`src/rtl/arm_mem_pkg.sv`:
```
// Shared types and constants for the ARM-style memory stage.
// Holds the access FSM state type and address mapping constants.
package arm_mem_pkg;

    typedef enum logic [1:0] {
        IDLE,
        ACCESS,
        DONE
    } mem_state_t;

    localparam int BASE_ADDR_DEF = 1024;
    localparam int WORD_OFFSET   = 2;

endpackage

```
`src/rtl/data_memory_sram.sv`:
```
// Word-addressed data SRAM for the memory stage.
// Synchronous write port, combinational read on the same address.
module data_memory_sram #(
    parameter int BIT_NUMBER = 32,
    parameter int DEPTH      = 64
) (
    input  logic                     clk,
    input  logic                     we,
    input  logic [$clog2(DEPTH)-1:0] addr,
    input  logic [BIT_NUMBER-1:0]    wdata,
    output logic [BIT_NUMBER-1:0]    rdata
);

    logic [BIT_NUMBER-1:0] mem [DEPTH];

    always_ff @(posedge clk) begin
        if (we) begin
            mem[addr] <= wdata;
        end
    end

    assign rdata = mem[addr];

endmodule

```
`src/rtl/mem_stage_wait.sv`:
```
// Memory pipeline stage with a multi-cycle data SRAM access.
// Stalls upstream while an access is in flight, then feeds MEM/WB.
module mem_stage_wait
    import arm_mem_pkg::*;
#(
    parameter int BIT_NUMBER  = 32,
    parameter int DEPTH       = 64,
    parameter int WAIT_CYCLES = 3,
    parameter int BASE_ADDR   = BASE_ADDR_DEF
) (
    input  logic                  clk,
    input  logic                  rst,
    input  logic                  wb_en_in,
    input  logic                  mem_r_en_in,
    input  logic                  mem_w_en_in,
    input  logic [BIT_NUMBER-1:0] alu_result_in,
    input  logic [BIT_NUMBER-1:0] val_rm,
    input  logic [3:0]            dest_in,
    output logic                  freeze,
    output logic                  wb_en_out,
    output logic                  mem_r_en_out,
    output logic [BIT_NUMBER-1:0] alu_result_out,
    output logic [BIT_NUMBER-1:0] mem_data_out,
    output logic [3:0]            dest_out,
    output logic                  addr_err
);

    localparam int AW = $clog2(DEPTH);
    localparam int CW = (WAIT_CYCLES > 0) ? $clog2(WAIT_CYCLES + 1) : 1;
    localparam logic [CW-1:0] CNT_LAST =
        CW'((WAIT_CYCLES > 0) ? WAIT_CYCLES - 1 : 0);

    mem_state_t            state;
    logic [CW-1:0]         cnt;
    logic                  mem_op;
    logic                  in_range;
    logic                  busy;
    logic                  commit;
    logic                  we;
    logic [BIT_NUMBER-1:0] idx;
    logic [BIT_NUMBER-1:0] sram_q;
    logic [BIT_NUMBER-1:0] rd;

    assign mem_op   = mem_r_en_in | mem_w_en_in;
    assign idx      = (alu_result_in - BIT_NUMBER'(BASE_ADDR)) >> WORD_OFFSET;
    assign in_range = (alu_result_in >= BIT_NUMBER'(BASE_ADDR)) &&
                      (idx < BIT_NUMBER'(DEPTH));

    // commit marks the cycle whose closing edge retires the op
    always_comb begin
        busy   = 1'b0;
        commit = 1'b0;
        if (WAIT_CYCLES == 0) begin
            commit = 1'b1;
        end else begin
            case (state)
                IDLE: begin
                    busy   = mem_op;
                    commit = !mem_op || (WAIT_CYCLES == 1);
                end
                ACCESS: begin
                    busy   = 1'b1;
                    commit = (cnt == CNT_LAST);
                end
                default: begin
                    busy   = 1'b0;
                    commit = 1'b0;
                end
            endcase
        end
    end

    assign freeze = busy & rst;
    assign we     = mem_w_en_in & in_range & commit & rst;

    assign rd = !in_range ? '0 :
                (mem_r_en_in & mem_w_en_in) ? val_rm : sram_q;

    data_memory_sram #(
        .BIT_NUMBER(BIT_NUMBER),
        .DEPTH     (DEPTH)
    ) u_sram (
        .clk  (clk),
        .we   (we),
        .addr (idx[AW-1:0]),
        .wdata(val_rm),
        .rdata(sram_q)
    );

    always_ff @(posedge clk or negedge rst) begin
        if (!rst) begin
            state <= IDLE;
            cnt   <= '0;
        end else begin
            case (state)
                IDLE: begin
                    if (mem_op && WAIT_CYCLES > 1) begin
                        state <= ACCESS;
                        cnt   <= CW'(1);
                    end else if (mem_op && WAIT_CYCLES == 1) begin
                        state <= DONE;
                    end
                end
                ACCESS: begin
                    if (cnt == CNT_LAST) begin
                        state <= DONE;
                        cnt   <= '0;
                    end else begin
                        cnt <= cnt + CW'(1);
                    end
                end
                default: state <= IDLE;
            endcase
        end
    end

    // non-committing cycles insert a bubble that keeps the data fields
    always_ff @(posedge clk or negedge rst) begin
        if (!rst) begin
            wb_en_out      <= 1'b0;
            mem_r_en_out   <= 1'b0;
            alu_result_out <= '0;
            mem_data_out   <= '0;
            dest_out       <= '0;
            addr_err       <= 1'b0;
        end else if (commit) begin
            wb_en_out      <= wb_en_in;
            mem_r_en_out   <= mem_r_en_in;
            alu_result_out <= alu_result_in;
            mem_data_out   <= rd;
            dest_out       <= dest_in;
            addr_err       <= mem_op & ~in_range;
        end else begin
            wb_en_out    <= 1'b0;
            mem_r_en_out <= 1'b0;
            addr_err     <= 1'b0;
        end
    end

endmodule

```
`config.mk`:
```
export PLATFORM = ihp-sg13g2
export DESIGN_NAME = mem_stage_wait
export DESIGN_NICKNAME = d
export VERILOG_FILES = /design/src/rtl/arm_mem_pkg.sv /design/src/rtl/data_memory_sram.sv /design/src/rtl/mem_stage_wait.sv
export SDC_FILE = /design/constraint.sdc
export NUM_CORES = 2
export LEC_CHECK = 0
export BUFFER_PORTS_ARGS = -buffer_cell sg13g2_buf_2
export CAP_MARGIN = 10
export CORE_MARGIN = 17
export CORE_UTILIZATION = 25
export CTS_CLUSTER_DIAMETER = 200
export DETAILED_ROUTE_END_ITERATION = 8
export SLEW_MARGIN = 40
export SYNTH_ARGS = -nofsm -noshare
export SYNTH_HDL_FRONTEND = slang
export SYNTH_SLANG_ARGS = --single-unit
export TNS_END_PERCENT = 5
```
`constraint.sdc`:
```
create_clock -name clk -period 2.4 [get_ports clk]
set_input_delay 0.48 -clock clk [delete_from_list [all_inputs] [get_ports clk]]
set_output_delay 0.48 -clock clk [all_outputs]
set_load 0.02 [all_outputs]
```
Word-level counts from Yosys, hierarchy flattened --
Memory sizes are Yosys's and may differ from the RTL's. Cells that the tools add are included.
Operators by class: add/sub/neg operators 2, $lt $le $gt $ge 2, eq/ne operators 4, mux-type cells 14, bitwise logic cells 8, reductions and logical operators 6
Operators with widths (number):
- 2-to-1 mux 32 bit | 2
- greater-or-equal comparator 32 x 11 -> 1 bit, second input constant | 1
- subtractor 32 x 11 -> 32 bit, second input constant | 1
- < comparator 30 x 7 -> 1 bit, second input constant | 1
- case mux 2 bit (2 select lines) | 2
- AND 1 bit | 6
- 2-to-1 mux 2 bit | 3
- 2-to-1 mux 1 bit | 5
- != test 2 bit, second input constant | 2
- case mux 1 bit (2 select lines) | 2
- AND reduction 2 bit | 2
- adder 2 x 1 -> 2 bit, second input constant | 1
- equality test 2 x 1 -> 1 bit, second input constant | 1
- equality test 2 bit, second input constant | 1
- logical NOT 2 bit | 1
- nonzero test 2 bit | 1
- logical AND 1 bit | 1
- logical NOT 1 bit | 1
- NOT 1 bit | 1
- OR 1 bit | 1
Storage, ports and cells: flip-flop bits (word level) 75, bits in writable memories 2048, input bits 73, output and inout port bits 72, logic and storage cells 45, memories kept 1
Memories:
- u_sram.mem | words 64, width 32, rd ports 1, clocked after memory_dff 0, wr ports 1, line data_memory_sram.sv:14 | logic [BIT_NUMBER-1:0] mem [DEPTH];

Longest topological paths before layout --
depth in word-level cells 8, depth in mapped cells 13, mapped depth without buffers 6

Modules after synthesis --
Synthesis repeated with hierarchy kept, for this count alone.
Second synthesis, totals: cell total of the unflattened synthesis 7327, area, all modules 183902.9 µm²
By module, submodules not included:
- data_memory_sram | times used 1, cells each 7033, area an instance 177685.0 µm², sequential area each 100329.1 µm²
- mem_stage_wait | times used 1, cells each 294, area an instance 6217.8 µm², sequential area each 3674.2 µm²

Least setup slack after synthesis --
OpenSTA, ideal clock, no wires.
path kind input-to-reg, start input port alu_result_in[9], end memory u_sram.mem[6][14], setup time 118 ps, arrival 1712 ps, setup slack 570 ps, stages 11, path buffers 5, path through nor4_2 -> nand4_1 -> nor2_2 -> and4_1 -> buf_8 -> buf_16 -> buf_16 -> nand3_1 -> buf_4 -> buf_16 -> mux2_1
Between the ends: cells in the longest elaborated chain, start to end 8
Ends and longest elaborated chain:
- from (decl) | line mem_stage_wait.sv:16 | input logic [BIT_NUMBER-1:0] alu_result_in,
- subtractor 32 x 11 -> 32 bit | line mem_stage_wait.sv:45 | assign idx = (alu_result_in - BIT_NUMBER'(BASE_ADDR)) >> WORD_OFFSET;
- < comparator 30 x 7 -> 1 bit | line mem_stage_wait.sv:47 | (idx < BIT_NUMBER'(DEPTH));
- logical AND 1 bit * | line mem_stage_wait.sv:46 | assign in_range = (alu_result_in >= BIT_NUMBER'(BASE_ADDR)) &&
- AND 1 bit * (3 in a row) | line mem_stage_wait.sv:74 | assign we = mem_w_en_in & in_range & commit & rst;
- 2-to-1 mux 1 bit * | line data_memory_sram.sv:17 | if (we) begin
- 2-to-1 mux 1 bit (implied by the code) * | line data_memory_sram.sv:18 | mem[addr] <= wdata;
- to (decl) | line data_memory_sram.sv:14
Mark *: on every way between the ends. The rest lies on a longest branch, timed or not.

Worst setup path after layout --
start register state[0], end memory u_sram.mem[11][15]
Between the ends: cells in the longest elaborated chain, start to end 6
Ends and longest elaborated chain:
- from (decl) | line mem_stage_wait.sv:33 | mem_state_t state;
- from (signal assigned) | line mem_stage_wait.sv:92 | state <= IDLE;
- from (signal assigned) | line mem_stage_wait.sv:98 | state <= ACCESS;
- from (signal assigned) | line mem_stage_wait.sv:101 | state <= DONE;
- equality test 2 x 1 -> 1 bit / logical NOT 2 bit (equally long branches) | line mem_stage_wait.sv:56 | case (state)
- case mux 1 bit (2 select lines) * | line mem_stage_wait.sv:56
- AND 1 bit * (2 in a row) | line mem_stage_wait.sv:74
- 2-to-1 mux 1 bit * | line data_memory_sram.sv:17
- 2-to-1 mux 1 bit (implied by the code) * | line data_memory_sram.sv:18
Marks and branches as above.

==> results by group <==
STA
  • Setup TNS: 0 ns
  • Fin crit period: between 2 and 2.5 ns
  • Final Max Slew Viols: 0
  • Period utilization: 0.9032
  • Worst-Margin Slew: ~0.46 ns
  • Endpoints failing hold: 0
  • RSZ-0062 raised after global routing: no
  • Setup-failing EPs final: 0
  • Layout Skew: roughly 0.015 ns
  • Worst rel slew slack: 0.8179
  • Max-fanout violation count: 0
  • Final WS setup: about 0.23 ns
  • Max Fclk: 461.3 MHz

CTS
  • Worst-Skew Late Latency: ~0.46 ns
  • Post CTS Setup Buffer Count: 0
  • Root Buffer: buf_16
  • CTS-repair resized insts: 0
  • Cts hold-fix bufs: 0
  • CTS max path bufs: 4
  • Clk sinks: approximately 2100
  • Htree depth: 6
  • CTS tree: built
  • CTS Buf Count: around 340
  • Worst-path clk slew: ~0.020 ns

Floorplanning
  • DIE AREA: 804700 µm²
  • Core ar.: 740100 µm²
  • I/O pin cnt: 145
  • Tapcells: 0
  • Initial Util: 0.2516
  • Die H: roughly 900 µm
  • Num rows: between 200 and 250
  • Die X: ~900 µm

Synthesis
  • Synth area leader: dfrbpq_1
  • Library cells used by synthesis: 33
  • Sequential cell area fraction in the yosys report: 0.5586
  • YS warnings: 1
  • Post-Syn Area: 186200 µm²
  • Synth Area per Inst: roughly 25 µm²
  • Top_reg_cell synth: dfrbpq_1
  • Cells after Synth: 7326
  • Ranking of synthesized cells by area: dfrbpq_1, mux2_1, buf_16
  • Flops & latches, synth: 2123
  • Synth top area share: 0.5586

Placement
  • Post-DP Area: about 210000 µm²
  • Gpl congestion: between 0.4 and 0.5
  • Buffers on Ports: 144
  • Detailed placement HPWL: between 300000 and 400000 µm
  • Pre-CTS WS: -0.2222 ns

Worst setup path
  • Data arrival, critical path: between 2 and 2.5 ns
  • Worst Path Required: 2.72 ns
  • CP Class: register to register
  • CP Max Fanout: 8
  • Crit end category: register
  • Startpoint Class: register

Power and ir drop
  • Max VDD drop: between 0.01 and 0.015 V
  • Total design power: roughly 90 mW
  • Pwr Density: around 390 nW/µm²
  • Pleak: about 34000 nW

Global route
  • Metal4 usage: 0.004430
  • Metal3 Track Usage GR: 0.1252
  • Largest net degree at the start of global routing: 9
  • Initial antenna violation count: 14
  • Global-route wire length before repair: 661300 µm
  • GR peak layer: Metal2
  • GR Util All Layers: 0.07430
  • Vias in the first global route: 70510
  • Remaining global-route overflow: 0
  • Grt Metal2 use: 0.1715

Route
  • DR vias/cell: approximately 6.4
  • Overall routed net length: 483500 µm
  • Initial DRC count: 4765
  • Antenna viol nets, final: 0
  • Vias: between 60000 and 70000
  • TritonRoute pass-1 iters: 5
  • Drt wl/cell: 45.75 µm
  • DRC viols: 0

Run
  • Max-Cap Viols: 0

Final layout
  • Area grow syn2layout: 20.83%
  • Final net count: roughly 11000
  • Post-route design area: between 200000 and 250000 µm²
  • Area of the multi-input gates: 67240 µm²
  • Fillcell total: around 47000
  • Share of layout cells above drive strength 1: 0.1304
  • Register area: roughly 100000 µm²

Min path
  • Hold Crit Class: primary input to register

Run status
  • Outcome: completed
==> final cells by class <==
cell class              instances  share of cell area
tie cells                    2048             0.06606
diodes                          2          0.00004839
clock buffers                 394             0.07934
multi-input cells            4296              0.2989
repair buffers               1689             0.09302
flip-flops and latches       2123              0.4623
inverters                      15           0.0003710
clock inverters                 1          0.00003226
==> layer usage <==
metal,wire (µm),vias up
Metal1,-,33110
Metal2,239600,32880
Metal3,222700,1827
Metal4,20590,52
Metal5,643,-
==> registers in the layout, summed over array words and instances (netlist names) <==
register        count
wb_en_out           1
mem_data_out       32
dest_out            4
mem_r_en_out        1
u_sram.mem       2048
addr_err            1
alu_result_out     32
cnt                 2
state               2
==> worst max-delay path: stages, from the launching register on <==
cell and delay [ns]:
dfrbpq_1 0.19, nor2b_1 0.20, and2_1 0.20, and4_1 0.33, buf_8 0.15, buf_8 0.09, buf_8 0.08, nand3_1 0.25
buf_4 0.19, buf_2 0.18, mux2_1 0.17
==> synth_stat cells (all sizes together) (15+ instances only) <==
cell,instances
mux2,2484
dfrbpq,2123
buf,891
a22oi,368
o21ai,270
a221oi,211
a21oi,138
mux4,125
nand2,125
nor2,108
nand3,107
nand2b,82
a21o,53
and2,40
and4,40
nor2b,34
and3,19
nor4,19
nor3,18
nand3b,16
inv,15
nand4,15
==> worst paths after layout <==
check / from / end / slack [ns] / depth (start not counted)
max: state[0] / u_sram.mem[11][15] / 0.23 / 10
min: wb_en_in / wb_en_out / 0.18 / 2
max reg2reg: state[0] / u_sram.mem[11][15] / 0.23 / 10
min reg2reg: alu_result_out[5] / alu_result_out[5] / 0.28 / 2
max in group asynchronous: rst / mem_data_out[11] / 1.14 / 4
min in group asynchronous: rst / cnt[1] / 0.52 / 2
==> report_power, final <==
part           internal (mW)  total [mW]  switching (mW)
clock                   23.8        35.6            11.8
combinational           1.43        4.08            2.65
sequential              48.4        48.6           0.127
total                   73.7        88.3            14.6
==> cells by family (layout without fill, tap and decap cells) <==
family | Yosys count | after routing | synth area share
muxes | 2609 | 2609 | 0.2676
DFF | 2123 | 2123 | 0.5586
AOI/OAI and AO/OA | 1040 | 1040 | 0.06139
buffers and inverters | 906 | 2099 | 0.08032
and+or+nand+nor | 647 | 647 | 0.03203
other | 1 | 2050 | 0.00003898
==> stage by stage <==
| step | utilization | cells | hold slack, ns |
|---|---|---|---|
| after floorplan | - | 9373 | 0.2969 |
| after global placement | 0.2798 | 10170 | 0.2744 |
| after detailed placement | 0.2798 | 10170 | 0.2789 |
| after CTS | 0.3040 | 10570 | 0.001461 |
| after global routing | 0.3040 | 10570 | 0.005234 |
| final | 0.3040 | 10570 | 0.1809 |
==> cells in the final DEF, fill, tap and decap left out, drive strengths merged <==
cell type	instances
or3	9
dfrbpq	2123
o21ai	270
nand2	125
mux4	125
antennanp	2
buf	2083
a221oi	211
nand3	107
nor2b	34
mux2	2484
nand4	15
nand3b	16
inv	16
nor2	108
a21o	53
tiehi	2048
and2	40
nor3	18
or2	12
and3	19
nor4	19
a22oi	368
nand2b	82
or4	3
and4	40
a21oi	138
Power figures use the tool's default switching activity.
